This design was run with a modified .lib file in place of the original IHP SG13G2 PDK's. Gate delays, capacitances and power were changed (see the excerpt below), so these are not the results of the original IHP SG13G2. The PDK's .lef, .gds and wire RC files are unchanged.

`src/rtl/johnson_counter_16.sv`:
```
// 16-bit Johnson (twisted-ring) counter with 32 states.
// Outputs:
//   out     - the ring register
//   phase   - binary phase index decoded from the ring
//   wrap    - registered pulse on the normal 31 -> 0 wrap
//   illegal - flags any ring value outside the 32-state sequence
// An illegal ring value is replaced by all-zeros on the next edge, so the
// counter recovers in one cycle.
module johnson_counter_16 #(
    parameter int WIDTH   = 16,
    parameter int PHASE_W = 5
) (
    input  logic               clk,
    input  logic               reset,
    output logic [WIDTH-1:0]   out,
    output logic [PHASE_W-1:0] phase,
    output logic               wrap,
    output logic               illegal
);

    // Last state of the sequence (MSB set, rest clear); the next state wraps to zero.
    localparam logic [WIDTH-1:0] LAST_STATE = {1'b1, {(WIDTH-1){1'b0}}};

    logic [WIDTH-2:0]   adj_diff;
    logic [PHASE_W-1:0] diff_cnt;
    logic [PHASE_W-1:0] ones_cnt;
    logic [PHASE_W-1:0] zeros_cnt;
    logic [WIDTH-1:0]   out_next;
    logic               wrap_next;

    // A legal Johnson state has at most one place where neighbouring bits differ.
    assign adj_diff = out[WIDTH-2:0] ^ out[WIDTH-1:1];

    // Count adjacent-bit transitions, ones and zeros of the ring value.
    always_comb begin
        diff_cnt  = '0;
        ones_cnt  = '0;
        zeros_cnt = '0;
        for (int i = 0; i < WIDTH - 1; i++) begin
            diff_cnt = diff_cnt + PHASE_W'(adj_diff[i]);
        end
        for (int i = 0; i < WIDTH; i++) begin
            ones_cnt  = ones_cnt + PHASE_W'(out[i]);
            zeros_cnt = zeros_cnt + PHASE_W'(~out[i]);
        end
    end

    // Legality flag and phase decode. The filling half (MSB clear) is indexed
    // by the number of ones; the draining half continues from WIDTH by the
    // number of zeros. Illegal values decode to phase 0.
    always_comb begin
        illegal = (diff_cnt > PHASE_W'(1));
        phase   = '0;
        if (!illegal) begin
            if (!out[WIDTH-1]) begin
                phase = ones_cnt;
            end else begin
                phase = PHASE_W'(WIDTH) + zeros_cnt;
            end
        end
    end

    // Next ring value: twisted shift, or all-zeros to recover from an illegal value.
    always_comb begin
        out_next  = {out[WIDTH-2:0], ~out[WIDTH-1]};
        wrap_next = (out == LAST_STATE);
        if (illegal) begin
            out_next = '0;
        end
    end

    // Ring and wrap registers; asynchronous active-low clear.
    always_ff @(posedge clk or negedge reset) begin
        if (!reset) begin
            out  <= '0;
            wrap <= 1'b0;
        end else begin
            out  <= out_next;
            wrap <= wrap_next;
        end
    end

endmodule

```
`config.mk`:
```
export PLATFORM = ihp-sg13g2
export DESIGN_NAME = johnson_counter_16
export DESIGN_NICKNAME = d
export VERILOG_FILES = /design/src/rtl/johnson_counter_16.sv
export SDC_FILE = /design/constraint.sdc
export NUM_CORES = 1
export LEC_CHECK = 0
export BUFFER_PORTS_ARGS = -buffer_cell sg13g2_buf_2
export CORE_ASPECT_RATIO = 1.2
export CORE_MARGIN = 22
export CORE_UTILIZATION = 55
export CTS_BUF_LIST = sg13g2_buf_16
export DETAILED_ROUTE_END_ITERATION = 16
export LIB_FILES = /design/modified/sg13g2_stdcell_typ_1p20V_25C.lib
export PLACE_DENSITY = 0.76
export SETUP_SLACK_MARGIN = 0.02
export SLEW_MARGIN = 15
export SYNTH_ARGS = -nofsm -noshare
export SYNTH_HDL_FRONTEND = slang
export SYNTH_SLANG_ARGS = --single-unit
```
`constraint.sdc`:
```
create_clock -name clk -period 5.1 [get_ports clk]
set_input_delay 0 -clock clk [delete_from_list [all_inputs] [get_ports clk]]
set_output_delay 0 -clock clk [all_outputs]
set_load 0.005 [all_outputs]
```
`ihp-sg13g2_excerpts/config.mk`:
```
# Some lines of ihp-sg13g2/config.mk
# A value set with ?= is a default, which the design's own settings replace.
export DONT_USE_CELLS += \
sg13g2_lgcp_1 \
sg13g2_sighold \
sg13g2_slgcp_1 \
sg13g2_dfrbp_2
export CORE_MARGIN ?= 17.5
export PLACE_DENSITY ?= 0.65
export MIN_ROUTING_LAYER    ?= Metal2
export MAX_ROUTING_LAYER    ?= Metal5
```
`ihp-sg13g2_excerpts/tech.lef`:
```
# Some lines of ihp-sg13g2/lef/sg13g2_tech.lef
LAYER Metal1
  TYPE ROUTING ;
  DIRECTION HORIZONTAL ;
  PITCH 0.42 ;
  WIDTH 0.16 ;
END Metal1
LAYER Metal2
  TYPE ROUTING ;
  DIRECTION VERTICAL ;
  PITCH 0.48 ;
  WIDTH 0.20 ;
END Metal2
LAYER Metal3
  TYPE ROUTING ;
  DIRECTION HORIZONTAL ;
  PITCH 0.42 ;
  WIDTH 0.20 ;
END Metal3
LAYER Metal4
  TYPE ROUTING ;
  DIRECTION VERTICAL ;
  PITCH 0.48 ;
  WIDTH 0.20 ;
END Metal4
LAYER Metal5
  TYPE ROUTING ;
  DIRECTION HORIZONTAL ;
  PITCH 0.42 ;
  WIDTH 0.20 ;
END Metal5
# Some lines of ihp-sg13g2/lef/sg13g2_stdcell.lef
SITE CoreSite
  CLASS CORE ;
  SIZE 0.48 BY 3.78 ;
END CoreSite
```
`ihp-sg13g2_excerpts/setRC.tcl`:
```
# Some lines of ihp-sg13g2/setRC.tcl
# kohm/um and pF/um, for estimates until the routed wires are extracted.
set_layer_rc -layer Metal2 -resistance 2.53519E-03 -capacitance 1.69121E-04
set_layer_rc -layer Metal3 -resistance 1.54329E-03 -capacitance 1.82832E-04
set_layer_rc -layer Metal4 -resistance 6.31424E-04 -capacitance 1.66454E-04
set_layer_rc -layer Metal5 -resistance 6.84051E-04 -capacitance 8.57431E-05
set_wire_rc -signal -resistance 2.07259E-03 -capacitance 1.73072E-04
set_wire_rc -clock -resistance 2.48603E-03 -capacitance 1.44812E-04
```
`ihp-sg13g2_excerpts/modified/cells.lib`:
```
/* modified .lib (not the original values) */
/* Excerpt of the modified library that the flow read. Cells: for some kinds of gate, the type with
   the most instances after synthesis of the first run. Some cells of the worst setup path after
   synthesis of the first run are included. Some of that path's arcs have their delay table, with
   only the index points near the path's slews and loads. Where several tables fit an arc's edges,
   the slowest sets its delay; tables that set no delay on this path are left out. The other tables
   are samples, cut to their first index points. Everything else is left out. */
/* /design/modified/sg13g2_stdcell_typ_1p20V_25C.lib (modified) */
library (sg13g2_stdcell_typ_1p20V_25C) {
  delay_model : table_lookup;
  capacitive_load_unit (1,pf);
  leakage_power_unit : "1pW";
  time_unit : "1ns";
  voltage_unit : "1V";
  nom_voltage : 1.2;
  power_lut_template (POWER_7x7ds1) {
    variable_1 : input_transition_time;
    variable_2 : total_output_net_capacitance;
  }
  lu_table_template (TIMING_DELAY_7x7ds1) {
    variable_1 : input_net_transition;
    variable_2 : total_output_net_capacitance;
  }
  power_lut_template (passive_POWER_7x1ds1) {
    variable_1 : input_transition_time;
  }
  cell (sg13g2_a21oi_1) {
    area : 9.072;
    cell_leakage_power : 81.2787;
    pin (Y) {
      direction : "output";
      function : "!((A1*A2)+B1)";
      max_capacitance : 0.3;
      timing () {
        related_pin : "A2";
        timing_sense : negative_unate;
        timing_type : combinational;
        cell_fall (TIMING_DELAY_7x7ds1) {
          index_1 ("0.174, 0.3294, 0.6408");
          index_2 ("0.001, 0.0234");
          values ( \
            "0.0749938, 0.170497", \
            "0.0965845, 0.214231", \
            "0.125945, 0.282755" \
          );
        }
      }
    }
    pin (A1) {
      direction : "input";
      capacitance : 0.0039181;
    }
    pin (A2) {
      direction : "input";
      capacitance : 0.00396434;
    }
    pin (B1) {
      direction : "input";
      capacitance : 0.00374178;
    }
  }
  cell (sg13g2_and2_1) {
    area : 9.072;
    cell_leakage_power : 129.353;
    pin (X) {
      direction : "output";
      function : "(A*B)";
      max_capacitance : 0.3;
      timing () {
        related_pin : "A";
        timing_sense : positive_unate;
        timing_type : combinational;
        cell_fall (TIMING_DELAY_7x7ds1) {
          index_1 ("0.0186, 0.0966, 0.174");
          index_2 ("0.001, 0.0234");
          values ( \
            "0.0851346, 0.16957", \
            "0.135806, 0.222346", \
            "0.167388, 0.256348" \
          );
        }
      }
    }
    pin (A) {
      direction : "input";
      capacitance : 0.00373756;
    }
    pin (B) {
      direction : "input";
      capacitance : 0.0037281;
    }
  }
  cell (sg13g2_buf_1) {
    area : 7.2576;
    cell_leakage_power : 77.2219;
    pin (X) {
      direction : "output";
      function : "A";
      max_capacitance : 0.3;
    }
    pin (A) {
      direction : "input";
      capacitance : 0.00258026;
    }
  }
  cell (sg13g2_buf_8) {
    area : 23.5872;
    pin (X) {
      direction : "output";
      function : "A";
      max_capacitance : 2.4;
      timing () {
        related_pin : "A";
        timing_sense : positive_unate;
        timing_type : combinational;
        cell_rise (TIMING_DELAY_7x7ds1) {
          index_1 ("0.0186, 0.0966");
          index_2 ("0.001, 0.1872");
          values ( \
            "0.0821295, 0.189205", \
            "0.137707, 0.246512" \
          );
        }
      }
    }
    pin (A) {
      direction : "input";
      capacitance : 0.00976499;
    }
  }
  cell (sg13g2_dfrbpq_1) {
    area : 48.9888;
    cell_leakage_power : 398.202;
    pin (Q) {
      direction : "output";
      function : "IQ";
      max_capacitance : 0.3;
      timing () {
        related_pin : "CLK";
        timing_sense : non_unate;
        timing_type : rising_edge;
        cell_rise (TIMING_DELAY_7x7ds1) {
          index_1 ("0.0186, 0.0966");
          index_2 ("0.001, 0.0234");
          values ( \
            "0.126613, 0.17946", \
            "0.157045, 0.210359" \
          );
        }
      }
    }
    pin (CLK) {
      direction : "input";
      capacitance : 0.00332362;
      internal_power () {
        rise_power (passive_POWER_7x1ds1) {
          index_1 ("0.0186, 0.0966");
          values ( \
            "0.0142504, 0.013752" \
          );
        }
      }
    }
    pin (D) {
      direction : "input";
      capacitance : 0.00170354;
    }
    pin (RESET_B) {
      direction : "input";
      capacitance : 0.00610399;
    }
    ff (IQ,IQN) {
      clear : "RESET_B'";
      clocked_on : "CLK";
      next_state : "D";
    }
  }
  cell (sg13g2_inv_1) {
    area : 5.4432;
    cell_leakage_power : 42.2121;
    pin (Y) {
      direction : "output";
      function : "!(A)";
      max_capacitance : 0.3;
      timing () {
        related_pin : "A";
        timing_sense : negative_unate;
        timing_type : combinational;
        cell_rise (TIMING_DELAY_7x7ds1) {
          index_1 ("0.0186, 0.0966, 0.174");
          index_2 ("0.001, 0.0234");
          values ( \
            "0.0213873, 0.0882928", \
            "0.0414267, 0.132474", \
            "0.0514377, 0.167471" \
          );
        }
      }
    }
    pin (A) {
      direction : "input";
      capacitance : 0.0030395;
    }
  }
  cell (sg13g2_mux2_1) {
    area : 18.144;
    cell_leakage_power : 118.243;
    pin (X) {
      direction : "output";
      function : "(!S*A0)+(S*A1)";
      max_capacitance : 0.3;
      timing () {
        related_pin : "S";
        timing_sense : negative_unate;
        timing_type : combinational;
        when : "(A0 * !A1)";
        cell_fall (TIMING_DELAY_7x7ds1) {
          index_1 ("0.0186, 0.0966, 0.174");
          index_2 ("0.001, 0.0234, 0.039");
          values ( \
            "0.149696, 0.221059, 0.260076", \
            "0.185751, 0.257037, 0.296186", \
            "0.208727, 0.279885, 0.319195" \
          );
        }
      }
    }
    pin (A0) {
      direction : "input";
      capacitance : 0.00380935;
    }
    pin (A1) {
      direction : "input";
      capacitance : 0.00395192;
    }
    pin (S) {
      direction : "input";
      capacitance : 0.00691892;
    }
  }
  cell (sg13g2_nand2_1) {
    area : 7.2576;
    cell_leakage_power : 64.184;
    pin (Y) {
      direction : "output";
      function : "!(A*B)";
      max_capacitance : 0.3;
      timing () {
        related_pin : "A";
        timing_sense : negative_unate;
        timing_type : combinational;
        cell_rise (TIMING_DELAY_7x7ds1) {
          index_1 ("0.0186, 0.0966, 0.174");
          index_2 ("0.001, 0.0234");
          values ( \
            "0.0213549, 0.0816487", \
            "0.0410833, 0.121742", \
            "0.0509285, 0.15351" \
          );
        }
      }
    }
    pin (A) {
      direction : "input";
      capacitance : 0.00282821;
    }
    pin (B) {
      direction : "input";
      capacitance : 0.00291856;
    }
  }
  cell (sg13g2_nor2_1) {
    area : 7.2576;
    cell_leakage_power : 40.6325;
    pin (Y) {
      direction : "output";
      function : "!(A+B)";
      max_capacitance : 0.3;
      timing () {
        related_pin : "A";
        timing_sense : negative_unate;
        timing_type : combinational;
        cell_rise (TIMING_DELAY_7x7ds1) {
          index_1 ("0.0186, 0.0966");
          index_2 ("0.001, 0.0234, 0.039");
          values ( \
            "0.04027, 0.166, 0.252188", \
            "0.0629862, 0.195878, 0.282356" \
          );
        }
      }
    }
    pin (A) {
      direction : "input";
      capacitance : 0.00316231;
    }
    pin (B) {
      direction : "input";
      capacitance : 0.00303582;
    }
  }
  cell (sg13g2_o21ai_1) {
    area : 9.072;
    cell_leakage_power : 68.3856;
    pin (Y) {
      direction : "output";
      function : "!((A1+A2)*B1)";
      max_capacitance : 0.3;
      timing () {
        related_pin : "A2";
        timing_sense : negative_unate;
        timing_type : combinational;
        cell_rise (TIMING_DELAY_7x7ds1) {
          index_1 ("0.0186, 0.0966, 0.174");
          index_2 ("0.001, 0.0234, 0.039");
          values ( \
            "0.0508809, 0.188237, 0.28165", \
            "0.0764707, 0.219233, 0.312953", \
            "0.0944315, 0.249512, 0.343613" \
          );
        }
      }
      internal_power () {
        related_pin : "B1";
        rise_power (POWER_7x7ds1) {
          index_1 ("0.0186, 0.0966");
          index_2 ("0.001, 0.0234");
          values ( \
            "0.00245112, 0.00319442", \
            "0.00222914, 0.00285281" \
          );
        }
      }
    }
    pin (A1) {
      direction : "input";
      capacitance : 0.00360756;
    }
    pin (A2) {
      direction : "input";
      capacitance : 0.00357444;
    }
    pin (B1) {
      direction : "input";
      capacitance : 0.0034343;
    }
  }
  cell (sg13g2_or2_1) {
    area : 9.072;
    cell_leakage_power : 88.4691;
    pin (X) {
      direction : "output";
      function : "(A+B)";
      max_capacitance : 0.3;
    }
    pin (A) {
      direction : "input";
      capacitance : 0.00264156;
    }
    pin (B) {
      direction : "input";
      capacitance : 0.00245792;
    }
  }
  cell (sg13g2_or4_1) {
    area : 14.5152;
    pin (X) {
      direction : "output";
      function : "(A+B+C+D)";
      max_capacitance : 0.3;
      timing () {
        related_pin : "B";
        timing_sense : positive_unate;
        timing_type : combinational;
        cell_fall (TIMING_DELAY_7x7ds1) {
          index_1 ("0.0186, 0.0966");
          index_2 ("0.001, 0.0234, 0.039");
          values ( \
            "0.221216, 0.327275, 0.377584", \
            "0.253578, 0.359828, 0.410358" \
          );
        }
      }
    }
    pin (A) {
      direction : "input";
      capacitance : 0.002769;
    }
    pin (B) {
      direction : "input";
      capacitance : 0.00267195;
    }
    pin (C) {
      direction : "input";
      capacitance : 0.0026369;
    }
    pin (D) {
      direction : "input";
      capacitance : 0.00254905;
    }
  }
  cell (sg13g2_xnor2_1) {
    area : 14.5152;
    cell_leakage_power : 157.761;
    pin (Y) {
      direction : "output";
      function : "!(A^B)";
      max_capacitance : 0.3;
      internal_power () {
        related_pin : "B";
        rise_power (POWER_7x7ds1) {
          index_1 ("0.0186, 0.0966");
          index_2 ("0.001, 0.0234, 0.039");
          values ( \
            "0.0124093, 0.0123577, 0.0120762", \
            "0.0118833, 0.0121292, 0.0120694" \
          );
        }
      }
    }
    pin (A) {
      direction : "input";
      capacitance : 0.00770185;
    }
    pin (B) {
      direction : "input";
      capacitance : 0.00697098;
    }
  }
  cell (sg13g2_xor2_1) {
    area : 14.5152;
    pin (X) {
      direction : "output";
      function : "(A^B)";
      max_capacitance : 0.3;
      timing () {
        related_pin : "B";
        timing_sense : positive_unate;
        timing_type : combinational;
        when : "!A";
        cell_rise (TIMING_DELAY_7x7ds1) {
          index_1 ("0.174, 0.3294, 0.6408");
          index_2 ("0.001, 0.0234");
          values ( \
            "0.189927, 0.384724", \
            "0.236767, 0.432042", \
            "0.302667, 0.501802" \
          );
        }
      }
    }
    pin (A) {
      direction : "input";
      capacitance : 0.00787102;
    }
    pin (B) {
      direction : "input";
      capacitance : 0.00703579;
    }
  }
}
```
(results with the modified .lib)
Word level (Yosys, flattened, before mapping)
Cells that the tools add are included.

word-level totals
  memories = 0
  memory bits (writable) = 0
  register bits after elaboration = 17
  output and inout bits = 23
  bits in read-only memories = 0
  bits of input ports = 2
  latch bits = 0

operators by class
  $add $sub $neg = 45
  eq/ne operators = 1
  div/mod/pow operators = 0
  reduce and logical (&&, ||, !) cells = 0
  shift operators = 0
  bitwise logic cells = 18
  muxes and demuxes = 3
  $mul = 0
  order comparisons = 1

operators with widths
  operator                                            count
  adder 5 x 1 -> 5 bit                                21
  NOT 1 -> 5 bit                                      16
  adder 5 bit                                         15
  == test 16 bit, second input constant               1
  two-way mux 16 bit                                  1
  bitwise XOR 15 bit                                  1
  adder 4 x 1 -> 5 bit                                2
  two-way mux 5 bit                                   2
  adder 3 x 1 -> 4 bit                                2
  adder 2 x 1 -> 3 bit                                2
  adder 5 bit, first input constant                   1
  > comparator 5 x 1 -> 1 bit, second input constant  1
  adder 1 x 1 -> 2 bit                                2
  NOT 1 bit                                           1

Longest topological paths before layout
Gate-level depths: netlist of the first run.

  depth after elaboration = 19
  mapped depth = 13
  mapped depth without buffers = 11

Worst setup path after synthesis of the first run
Ideal clock, no wire load.

  path type = register to output
  from = reg out[0]
  to = out phase[3]
  stages on the path, launching flop included = 12
  arrival = 2412 ps
  path buffers = 1
  path slack = 2688 ps
  cells stage by stage = dfrbpq_1 buf_8 xnor2_1 xnor2_1 xor2_1 a21oi_1 o21ai_1 mux2_1 or4_1 and2_1 or4_1 a221oi_1

between the ends
  word-level cells in the longest chain between the ends = 19
  elaborated cells on any way between the ends = 50
  classes of those cells = add/sub: 45; order compare: 1; mux: 2; bitwise: 2

ends and longest elaborated chain
  element                     RTL line  text
  from (decl)                 15        output logic [WIDTH-1:0] out,
  from (signal assigned)      78        out <= out_next;
  NOT 1 -> 5 bit              44        zeros_cnt = zeros_cnt + PHASE_W'(~out[i]);
  adder 5 bit (15 in series)  44
  adder 5 bit                 58        phase = PHASE_W'(WIDTH) + zeros_cnt;
  two-way mux 5 bit           55        if (!out[WIDTH-1]) begin
  two-way mux 5 bit (*)       54        if (!illegal) begin
  to (decl)                   16        output logic [PHASE_W-1:0] phase,

Mark *: on every way between the ends. The rest lies on a longest branch, timed or not.

Worst setup path after layout of the first run
  from = reg out[2]
  to = out phase[0]

between the ends
  word-level cells in the longest chain between the ends = 18
  elaborated cells on any way between the ends = 48
  classes of those cells = add/sub: 43; order compare: 1; mux: 2; bitwise: 2

ends and longest elaborated chain
  element                     RTL line
  NOT 1 -> 5 bit              44
  adder 5 bit (14 in series)  44
  adder 5 bit                 58
  two-way mux 5 bit           55
  two-way mux 5 bit (*)       54

Marks and branches as above.

Use of the excerpt's cells after synthesis of the first run
cells by type
  library cell                   count  total area (µm²)
  xnor2_1                        25     362.9
  nand2_1                        25     181.4
  nor2_1                         25     181.4
  o21ai_1                        22     199.6
  and2_1                         20     181.4
  dfrbpq_1                       17     832.8
  a21oi_1                        15     136.1
  xor2_1                         11     159.7
  or2_1                          9      81.6
  buf_1                          9      65.3
  inv_1                          7      38.1
  buf_8                          3      70.8
  or4_1                          3      43.5
  mux2_1                         2      36.3
  types not in the excerpt (18)  77     827.0
  all cells                      270    3398.0

Slew, load and delay along the worst setup path after synthesis of the first run
Ideal clock, no wire load.

start of the path
  path type = register to output
  launch clock arrival = 0.0000 ns

arc by arc
  library cell  arc       edge in and out  input transition (ns)  output load (pF)  arc delay (ns)  arrival at the output (ns)
  dfrbpq_1      CLK -> Q  rise -> rise     0.0000                 0.0149            0.1522          0.1522
  buf_8         A -> X    rise -> rise     0.0572                 0.0378            0.1309          0.2831
  xnor2_1       A -> Y    rise -> rise     0.0496                 0.0227            0.2907          0.5738
  xnor2_1       A -> Y    rise -> rise     0.3202                 0.0142            0.3301          0.9038
  xor2_1        B -> X    rise -> rise     0.2606                 0.0134            0.3244          1.2282
  a21oi_1       A2 -> Y   rise -> fall     0.2494                 0.0097            0.1268          1.3550
  o21ai_1       A2 -> Y   fall -> rise     0.0853                 0.0105            0.1329          1.4879
  mux2_1        S -> X    rise -> fall     0.1255                 0.0024            0.1989          1.6868
  or4_1         D -> X    fall -> fall     0.0378                 0.0077            0.2111          1.8979
  and2_1        A -> X    fall -> fall     0.0696                 0.0061            0.1380          2.0359
  or4_1         B -> X    fall -> fall     0.0503                 0.0039            0.2481          2.2839
  a221oi_1      A1 -> Y   fall -> rise     0.0549                 0.0050            0.1279          2.4118

end of the path
  arrival = 2.4118 ns
  data required time = 5.1000 ns
  path slack = 2.6882 ns

(results with the modified .lib)
==> results of run 1 <==
==> state kept, by name (all words and copies together), names as in the netlist <==
signal	flops
wrap	1
out	16
==> cell type report <==
class	count	area, µm²	share of cell area, %
Clock inverter	3	16.3	0.426
Inverter	7	38.1	0.994
Timing Repair Buffer	45	370	9.65
Sequential cell	17	833	21.7
Multi-Input combinational cell	230	2350	61.3
Clock buffer	5	227	5.92
==> synth_stat cells (all sizes together) (6+ instances only) <==
master	instances	share of area, %
nor2	26	5.7
nand2	25	5.3
xnor2	25	11
o21ai	22	5.9
and2	21	5.7
dfrbpq	17	25
a21oi	16	4.4
buf	16	5.2
nor3	12	3.2
nand3	11	2.9
xor2	11	4.7
nand2b	10	2.7
a22oi	9	2.9
or2	9	2.4
inv	7	1.1
a21o	6	2.2
a221oi	6	2.6
nor4	6	2.2
==> worst reg2reg max path, stage by stage (launching register included) <==
cell and delay, ps:
dfrbpq_1 160, buf_1 240, xnor2_1 380, xor2_1 310, nor2_1 170, o21ai_1 90, nand2_1 50, a22oi_1 50
nor4_1 470, buf_1 460, inv_1 180, buf_1 250, nor2_1 80
==> cells in the final DEF (no fill, tap or decap), types with 6 or more instances in the layout <==
| cell | instances |
|---|---|
| a21o_1 | 6 |
| a21oi_1 | 15 |
| a221oi_1 | 6 |
| a22oi_1 | 9 |
| and2_1 | 20 |
| buf_1 | 21 |
| buf_2 | 24 |
| dfrbpq_1 | 17 |
| inv_1 | 10 |
| nand2_1 | 25 |
| nand2b_1 | 10 |
| nand3_1 | 11 |
| nor2_1 | 25 |
| nor3_1 | 12 |
| o21ai_1 | 22 |
| or2_1 | 9 |
| xnor2_1 | 25 |
| xor2_1 | 11 |
==> final timing paths <==
path                       slack [ps]     from  depth (start not counted)        to
setup / recovery                 1840   out[2]                         13  phase[0]
hold / removal                     10    reset                          1   out[12]
setup reg to reg                 2090   out[2]                         12    out[7]
hold reg to reg                   370  out[13]                          1   out[14]
max in group asynchronous        4200    reset                          3    out[4]
min in group clk                  370  out[13]                          1   out[14]
==> power breakdown <==
| group | internal [mW] | total, mW | switching (mW) |
|---|---|---|---|
| clock | 0.132 | 0.186 | 0.0542 |
| combinational | 0.000394 | 0.00243 | 0.00200 |
| sequential | 0.211 | 0.211 | 0 |
==> layer usage <==
layer | track usage (%) | vias up | part of all wire (%)
Metal4 | 0.594 | 0 | 4.7
Metal5 | 0 | - | 0
Metal2 | 19.2 | 867 | 59
Metal3 | 8.31 | 62 | 37
Metal1 | - | 1018 | -
==> through the flow <==
step	area (µm²)	setup slack [ps]	total power, mW	util, %
5_1_grt	3830	1510	0.407	64.5
4_1_cts	3830	1840	0.400	64.5
2_1_floorplan	3400	2690	0.213	-
3_3_place_gp	3590	2160	0.215	60.4
3_5_place_dp	3590	2150	0.215	60.4
6_report	3830	1840	0.399	64.5
==> cell families after synthesis <==
family	after synthesis	synth area share (%)
AOI/OAI and AO/OA	59	18.0
xor gates and xnor gates	36	15.4
buffers and inverters	23	6.35
DFF	17	24.5
muxes	2	1.07
and+or+nand+nor	133	34.7
==> run summary, run 1 <==
The run finished with clean final reports. Dividing the detail-routed wire length by the instance count gives 22.9 µm. The placer congestion estimate is 0.484. The final instance count without filler cells is 307.

The routed length on Metal2 came out at 4130 µm. The pin count of the biggest net entering global routing came out at 9. For this block, the initial DRC count from the detailed router was 104. The Metal3 wire length is 2570 µm. The post-route antenna net violation count came out at 0. The max-fanout violation count was 0. The total of endpoints with negative setup slack in the final report came out at 0. The antenna diode instance count came out at 0. The post-detailed-route DRC marker count came out at 0. The max-slew violation count came out at 0. The netlist uses 32 different library cells.

The maximum clock skew at final layout came out at 1.81 ps. The standard cell with the maximum stage delay on the critical path is nor4_1. The number of antenna violations at the first check in global routing is 0. Measured against its own limit, the worst slew margin works out to 76.1%. The most used flip-flop cell after synthesis is dfrbpq_1. Dividing the final minimum period by the clock period gives 64.0%. During placement, the flow inserted port buffers numbering 24. The clock buffer count from CTS is 5. Summed over all cells, the static leakage comes to 98.4 nW. The worst setup path is captured at an output pin. The count of final hold-check violations is 0. The instance count after placement with tap cells included came out at 299. The insertion delay of the later-clocked pin in the worst-skew pair came out at 210 ps. TritonCTS built the clock tree.

The time the worst path needs with I/O delays and setup is 3260 ps. The chip width is 116 µm. The largest stage delay on the critical path is 470 ps. The initial utilization of the core area, before any placement, comes to 57.1%. After synthesis the netlist holds a flip-flop and latch count of 17. Global routing used 6.63% of the available tracks.

The area of the core is 5950 µm². Traced cell by cell, the critical path runs through buf_1, xnor2_1, xor2_1, nor2_1, o21ai_1, nand2_1, a22oi_1, nor4_1, buf_1, inv_1, buf_1, nor2_1, buf_2. Setup repair after global routing left no endpoint under its margin. Hold timing on the final database bottoms out at a slack of 12.7 ps. Among the stages of the critical path, the cell type that occurs most often is buf_1.

The start-to-end type of the worst setup path is flip-flop to output pin. Averaged over all synthesized cells, the footprint is 12.6 µm². The clock tree root driver cell is buf_16.

The final sum of negative setup slack came out at 0 ps. The post-synthesis net count came out at 272. The top achievable clock speed is 306 MHz. The count of buffer and inverter cells on the critical path came out at 5. The class of the tightest hold or removal check is input pin to asynchronous set/reset pin.

The number of sinks handled by clock tree synthesis is 17. Wire segments on Metal4 add up to 330 µm in the final route. The overall overflow remaining after global route is 0. The die covers 15100 µm². The critical path required time came out at 5100 ps. Broken down by cell family, the worst path's largest delay share belongs to buffers and inverters. The post-CTS resize count came out at 0. The tool flagged a number of max-cap violations equal to 0.

The final HPWL from detailed placement came out at 5520 µm. The die height came out at 130 µm. The largest buffer count on any clock path is 2. The mapped netlist covers 3400 µm². The transition time of the tightest slew-check pin is 600 ps. The maximum net fanout on the critical path is 8. After clock tree synthesis, the clock-pin slew on the worst setup and hold paths is 30 ps. The H-tree generated during clock tree synthesis spans 2 levels. The gate count of the mapped netlist is 270. The sequential cell area fraction in the yosys report came out at 24.5%. For this run, the number of Yosys warnings is 1. The filler cell count in the final layout came out at 340. The via count of the first global-routing pass is 1910. The post-CTS setup buffer count is 0. In this run, post-CTS hold repair placed 0 buffers. The total iterations of the first detailed-routing run is 4.

The placement row count came out at 22. The number of tap cells inserted came out at 0. Power spread over the standard cell area amounts to 104 nW/µm². The area overhead of the layout relative to synthesis is 12.8%. The arrival time at the worst endpoint is 3260 ps. The number of nets in the layout is 308.

The overall routed net length came out at 7030 µm. The per-cell via count in the routed design came out at 6.34. The number of I/O pins came out at 25. The peak supply drop came out at 0.514 mV. The ratio of cells with drive above 1 in the final layout came out at 11.1%. The wire length of the first global-routing pass is 11600 µm. STA classifies the critical path startpoint as a flip-flop.

The number of vias after detailed routing came out at 1947.
No activity file was read; power rests on OpenSTA's default activity.
==> run 2, diff against run 1 <==
Settings changed: CORE_UTILIZATION 55 to 54, PLACE_DENSITY 0.76 to 0.78.
Clock period 5.1 ns to 2.95 ns, I/O delays scaled along.
(results with the modified .lib)
==> run 2 against run 1 <==
Effect of this change: clock power is 72% higher; worst hold slack better by 66 ps; first-iteration DRC count is 100% higher; cell area is 3.9% higher; power is 72% higher; final cell count is 5.9% higher; wire length is 3.9% higher; register-to-register slack worse by 1500 ps; via count is 5.5% higher; sequential power is 73% higher; clock-buffer cell count stayed put; largest cell class unchanged.
==> run summary, run 2 (same netlist as run 1, synthesis figures left out) <==
The clock tree root driver cell is buf_16. The placement row count is 22. The post-layout instance area came out at 3980 µm². The initial standard-cell utilization of the core is 56.8%. TritonCTS built the clock tree. The clock edge transition at the registers on the reported setup and hold paths is 30 ps.

Counting every sink on the clock net gives 17. The flip-flop count of the largest register, all copies and words added is 16. In the routed design, unresolved DRC markers number 0.

The core region is 5990 µm². The count of hold-fix buffers inserted at cts came out at 0. Derived from the worst setup path, the maximum achievable clock frequency is 340 MHz.

Dividing the final minimum period by the clock period gives 99.8%. The total iterations of the first detailed-routing run is 4. The total power per unit cell area came out at 173 nW/µm². The per-cell via count in the routed design came out at 6.32. The total of endpoints with negative setup slack in the final report came out at 0. The overall overflow remaining after global route is 0.

The min-delay analysis places its worst path in the category input pin to asynchronous set/reset pin. The design received a total of 0 well taps at floorplan. The proportion of power drawn by flip-flops and latches is 53.0%.

The Metal4 track utilization from global routing is 0.0928%. The area overhead of the layout relative to synthesis came out at 17.2%. The max-slew violation count came out at 0. The H-tree depth is 2. Clock tree synthesis inserted a total of 5 buffers. The total power consumption of the routed design came out at 0.688 mW. The relative max-transition margin is 77.7%.

The instance count after placement with tap cells included is 301. The largest buffer count on any clock path came out at 2. The flow ran to the end, and the final reports show no timing, DRC or antenna violations. In the global route stage, overall resource usage came out at 6.45%. The clock network power share came out at 46.4%.

The post-detailed-placement cell area is 3610 µm². The combinational share of power came out at 0.6%. The Metal3 capacity usage during global routing came out at 8.32%. The max-capacitance violation count is 0. The layer flagged by global routing as most heavily used is Metal2. The filler cell count in the final layout is 331. The via count of the first global-routing pass is 1837. The chip width came out at 116 µm.

The pin count of the biggest net entering global routing is 9. The commonest non-fill, non-tap cell in the layout is buf_1. The final HPWL from detailed placement came out at 5680 µm. On the final layout, the worst clock skew is 1.56 ps. The insertion delay of the later-clocked pin in the worst-skew pair came out at 210 ps.

The routed wirelength normalized by instance count came out at 22.5 µm. The final sum of negative setup slack is 0 ps. For this run, the number of standard cells in the final layout without fillers is 325.

Ranked by flip-flop count, first place goes to out. In this run, the number of DRC markers left after iteration 0 of detailed routing was 212. Registers take 840 µm². The routed layout has 2055 vias.

The power dissipated by switching net loads is 0.0947 mW. Setup repair after global routing could not meet its margin everywhere. The placer congestion estimate came out at 0.494. The capturing element type of the critical path is an output pin.

Timing analysis after detailed placement gives a worst setup slack of 250 ps. The arrival time at the worst endpoint is 2950 ps. Summed over all cells, the static leakage comes to 96.9 nW. For this design the top-level I/O count stands at 25. In the global route stage, Metal2 resource usage came out at 18.8%.

The number of nets in the layout came out at 326. The largest registers in the layout are out: 16 flops, wrap: 1 flops. The wire length of the first global-routing pass came out at 11300 µm. The number of antenna violations at the first check in global routing came to 0. In this run switching power makes up 13.8% of total power. Summing all multi-input logic gate instances after layout gives 2350 µm². The post-route netlist has 13.5% of its cells at a drive strength greater than 1. The overall routed net length is 7300 µm. The least setup slack across all paths after layout came out at 4.68 ps. The max-fanout violation count is 0. The number of buffer cells added on primary ports is 24. The transition time of the tightest slew-check pin is 560 ps. The repair_antennas step left the layout with diodes totalling 0. The critical path is of the flip-flop to output pin type. The time the worst path needs with I/O delays and setup came out at 2950 ps. Of all nets on the critical path, the largest fanout is 5.

The worst setup path is launched from a flip-flop. In this run the vertical extent of the chip is 131 µm. The critical path required time came out at 2950 ps.

The post-route antenna net violation count is 0. The peak supply drop came out at 1.36 mV. The internal portion of the total power is 0.593 mW.

The count of final hold-check violations came out at 0. The library cells used most frequently in the layout, excluding fill and tap cells, are buf_1, buf_2, nand2_1, xnor2_1, nor2_1. The die covers 15200 µm².
## run 2: cell types whose count changed in the layout (fill, tap and decap cells not counted), sizes merged
cell / change
buf: +18
## run 2: timing repair
action / 4_1_cts / 5_1_grt
pin swaps: 1 / 18
endpoints found under the setup margin: 1 / 3
setup buffers: 2 / 14
gates resized for setup: 0 / 7
## run 2: critical path, stage by stage, from the launching register on
cell	delay (ps)
dfrbpq_2	170
xnor2_1	340
xnor2_1	340
buf_1	220
xnor2_1	140
o21ai_1	140
nand3_1	200
and2_1	190
or4_1	280
and2_1	160
or4_1	270
a221oi_1	130
buf_2	160
## run 2: area by class of cell
type,instances,share of cell area (%)
flip-flops and latches,17,21.1
clock inverters,3,0.410
clock buffers,5,5.69
repair buffers,63,12.8
inverters,7,0.957
multi-input cells,230,59.1
## run 2: power by group through the flow
stage	Clock, mW	Sequential [mW]	Combinational [mW]
3_3_place_gp	0	0.367	0.00424
3_5_place_dp	0	0.367	0.00426
4_1_cts	0.322	0.364	0.00426
5_1_grt	0.329	0.365	0.00446
6_report	0.319	0.365	0.00420
2_1_floorplan	0	0.368	0.0000264
## run 2: routing by layer
metal | vias up | wire length, µm
Metal5 | - | 0
Metal4 | 0 | 417
Metal3 | 77 | 2680
Metal2 | 926 | 4210
Metal1 | 1052 | -
## run 2: path summary, 6_finish.rpt
| path | slack (ps) | startpoint | cells past startpoint | endpoint |
|---|---|---|---|---|
| min reg2reg | 310 | out[9] | 1 | out[10] |
| min | 80 | reset | 1 | out[0] |
| max | 5 | out[3] | 12 | phase[3] |
| min in group clk | 310 | out[9] | 1 | out[10] |
| max reg2reg | 600 | out[3] | 12 | out[13] |
| max in group asynchronous | 2440 | reset | 2 | out[8] |
## run 2: metrics by stage
| step | utilization [%] | hold WS, ps |
|---|---|---|
| after floorplan | - | 78.6 |
| after global placement | 60.2 | 229 |
| after detailed placement | 60.2 | 233 |
| after CTS | 64.6 | 68.8 |
| after global routing | 66.5 | 76.5 |
| final | 66.5 | 78.5 |
==> run 3, diff against run 2 <==
Settings changed: PLACE_DENSITY 0.78 to 0.82.
(results with the modified .lib)
==> run 3 against run 2 <==
Effect of this change: first-iteration DRC count down 42%; maximum frequency up 2.5%; critical endpoint unchanged; sequential cell count unchanged; via count increased by 1.9%; setup slack gained 73 ps; sequential power is essentially flat; largest cell class unchanged; non-clock buffer count down 3; cell area is 0.50% lower; worst hold slack got worse by 22 ps.
==> run summary, run 3 (same netlist as run 1, synthesis figures left out) <==
The run finished with clean final reports. The power dissipated by switching net loads is 0.0999 mW. Once placement finished, the instance area stood at 3590 µm². The internal power contribution is 0.594 mW. The largest buffer count on any clock path came out at 2. The routed wirelength normalized by instance count is 22.8 µm. The count of buffer and inverter cells on the critical path came out at 2. The maximum net fanout on the critical path came out at 7. Measured against its own limit, the worst slew margin works out to 84.7%. The final HPWL from detailed placement came out at 5510 µm.

The post-route antenna net violation count came out at 0. The largest individual stage delay along the critical path comes from the cell xnor2_1. The min-delay analysis places its worst path in the category input pin to asynchronous set/reset pin. The critical path startpoint category is a flip-flop. The kind of cell adding the most delay to the critical path is XOR/XNOR gates. The H-tree depth is 2. The total power per unit cell area came out at 175 nW/µm². The clock net in this run drives a total of 17 sinks. The floorplan has 22 rows. The via count of the first global-routing pass came out at 1801.

The final period utilization is 97.4%. The critical path required time came out at 2950 ps. The count of final hold-check violations is 0. Derived from the worst setup path, the maximum achievable clock frequency is 348 MHz. The leakage power came out at 100 nW.

The least setup slack across all paths after layout came out at 77.8 ps. The later pin in the worst-skew pair is clocked with a latency of 210 ps. The post-layout instance area is 3960 µm². The initial standard-cell utilization of the core came out at 56.8%. The tool flagged a number of max-cap violations equal to 0. The reg-to-reg setup timing slack is 560 ps. Ranked by flip-flop count, first place goes to out.

The wire length of the first global-routing pass is 11200 µm. Setup repair after global routing could not meet its margin everywhere. The placer congestion estimate is 0.487.

The maximum clock skew at final layout came out at 1.42 ps. The largest registers in the layout are out: 16 flops, wrap: 1 flops. The max-fanout violation count came out at 0. The peak supply drop came out at 1.18 mV. For this block, the via count after detailed routing is 2095. Relative to the synthesized area, the layout overhead comes to 16.6%. Entering global routing, the biggest net connects 9 pins.

The worst register-to-register path ends at out[13]. The number of nets in the layout came out at 323. The area of the core came out at 5990 µm². The count of hold-fix buffers inserted at cts came out at 0.

Traced cell by cell, the critical path runs through xnor2_1, xnor2_1, buf_2, xor2_1, a21oi_1, o21ai_1, mux2_1, or4_1, and2_1, or4_1, a221oi_1, buf_2. STA classifies the critical path endpoint as an output pin. The share of total power dissipated in the clock network is 46.7%. Buffers placed on the I/O ports in this run total 24. The pre-CTS worst setup slack came out at 216 ps. The critical path is of the flip-flop to output pin type.

In the layout the commonest cells are buf_1, buf_2, nand2_1, xnor2_1, nor2_1. The floorplan step defined a die boundary enclosing 15200 µm². The total of endpoints with negative setup slack in the final report is 0.

Clock-pin slew was measured on the worst setup and hold paths at 30 ps. The worst hold-check slack is 56.7 ps. Total power for the finished layout comes to 0.694 mW.

The number of antenna violations at the first check in global routing is 0. Of the cells placed in the final design, the portion with a size suffix greater than 1 is 13.7%. The die height is 131 µm. After detailed routing, the number of remaining DRC violations is 0. The chip width came out at 116 µm. The number of cells on the worst reg-to-reg path is 12. The total iterations of the first detailed-routing run came out at 4. The overall overflow remaining after global route came out at 0. The number of tap cells inserted is 0. In this run, CTS created clock tree buffers numbering 5.

The proportion of power drawn by flip-flops and latches came out at 52.7%. The flip-flop count of the largest register, all copies and words added is 16. TritonCTS built the clock tree. In this run the critical register-to-register path is launched from out[5]. The largest stage delay on the critical path is 270 ps. The commonest non-fill, non-tap cell in the layout is buf_1. The aggregate global-route resource usage is 6.31%. The antenna diode instance count came out at 0.

The switching power as a share of total power is 14.4%. At the pin with the least slew margin, the transition time is 384 ps. The max-slew violation count is 0. The number of I/O pins came out at 25.

For the worst setup path, the data arrival time is 2870 ps. The cell sitting at the root of the clock tree is a buf_16. For this block, the routed nets add up to 7350 µm of wire. The number of DRC markers in iteration 0 is 123.

Combinational cells account for 0.6% of the total power. The per-cell via count in the routed design is 6.51. The time the worst path needs with I/O delays and setup came out at 2870 ps.
-- run 3: worst max path at each step --
stage	cells after the start	start	slack, ps	to
6_report	12	out[9]	80	phase[3]
5_1_grt	12	out[7]	-50	phase[3]
4_1_cts	12	out[0]	30	phase[2]
3_5_place_dp	11	out[7]	220	phase[3]
3_3_place_gp	11	out[7]	280	phase[3]
2_1_floorplan	11	out[0]	540	phase[3]
-- run 3: power groups by stage --
stage | Sequential, mW | Clock (mW) | Combinational [mW]
finish | 0.366 | 0.324 | 0.00415
global route | 0.365 | 0.335 | 0.00450
CTS | 0.364 | 0.325 | 0.00416
detailed placement | 0.367 | 0 | 0.00416
global placement | 0.367 | 0 | 0.00408
floorplan | 0.368 | 0 | 0.0000264
-- run 3: area by class of cell --
type / instances / area [µm²]
timing repair buffer: 60 / 484
fill: 299 / 2020
clock buffer: 5 / 227
inverter: 7 / 38.1
clock inverter: 3 / 16.3
multi-input combinational: 230 / 2350
sequential: 17 / 844
-- run 3: worst reg2reg max path, stage by stage (launching register included) --
cell and delay [ps]:
dfrbpq_1 190, buf_1 340, xor2_1 210, a21o_1 130, or2_1 150, nor2_1 100
and2_1 200, o21ai_1 50, nand2_1 50, a22oi_1 60, nor4_1 250, buf_1 340
and2_1 220
-- run 3: timing repair --
item	4_1_cts	5_1_grt
gates cloned	0	0
gates resized for setup	0	7
pin swaps	1	20
setup endpoints to repair	2	2
setup buffers	1	14
-- run 3: per-stage QoR --
step / std cells / util [%] / TNS (ps)
finish: 322 / 66.2 / 0
global route: 322 / 66.2 / -70.2
floorplan: 270 / - / 0
global placement: 299 / 60.0 / 0
detailed placement: 299 / 60.0 / 0
CTS: 308 / 64.2 / 0
-- run 3: metal layers --
layer   global-route usage (%)  wire length, µm
Metal4                   0.155              627
Metal2                    19.1             4100
Metal3                    7.56             2620
Metal5                       0                0
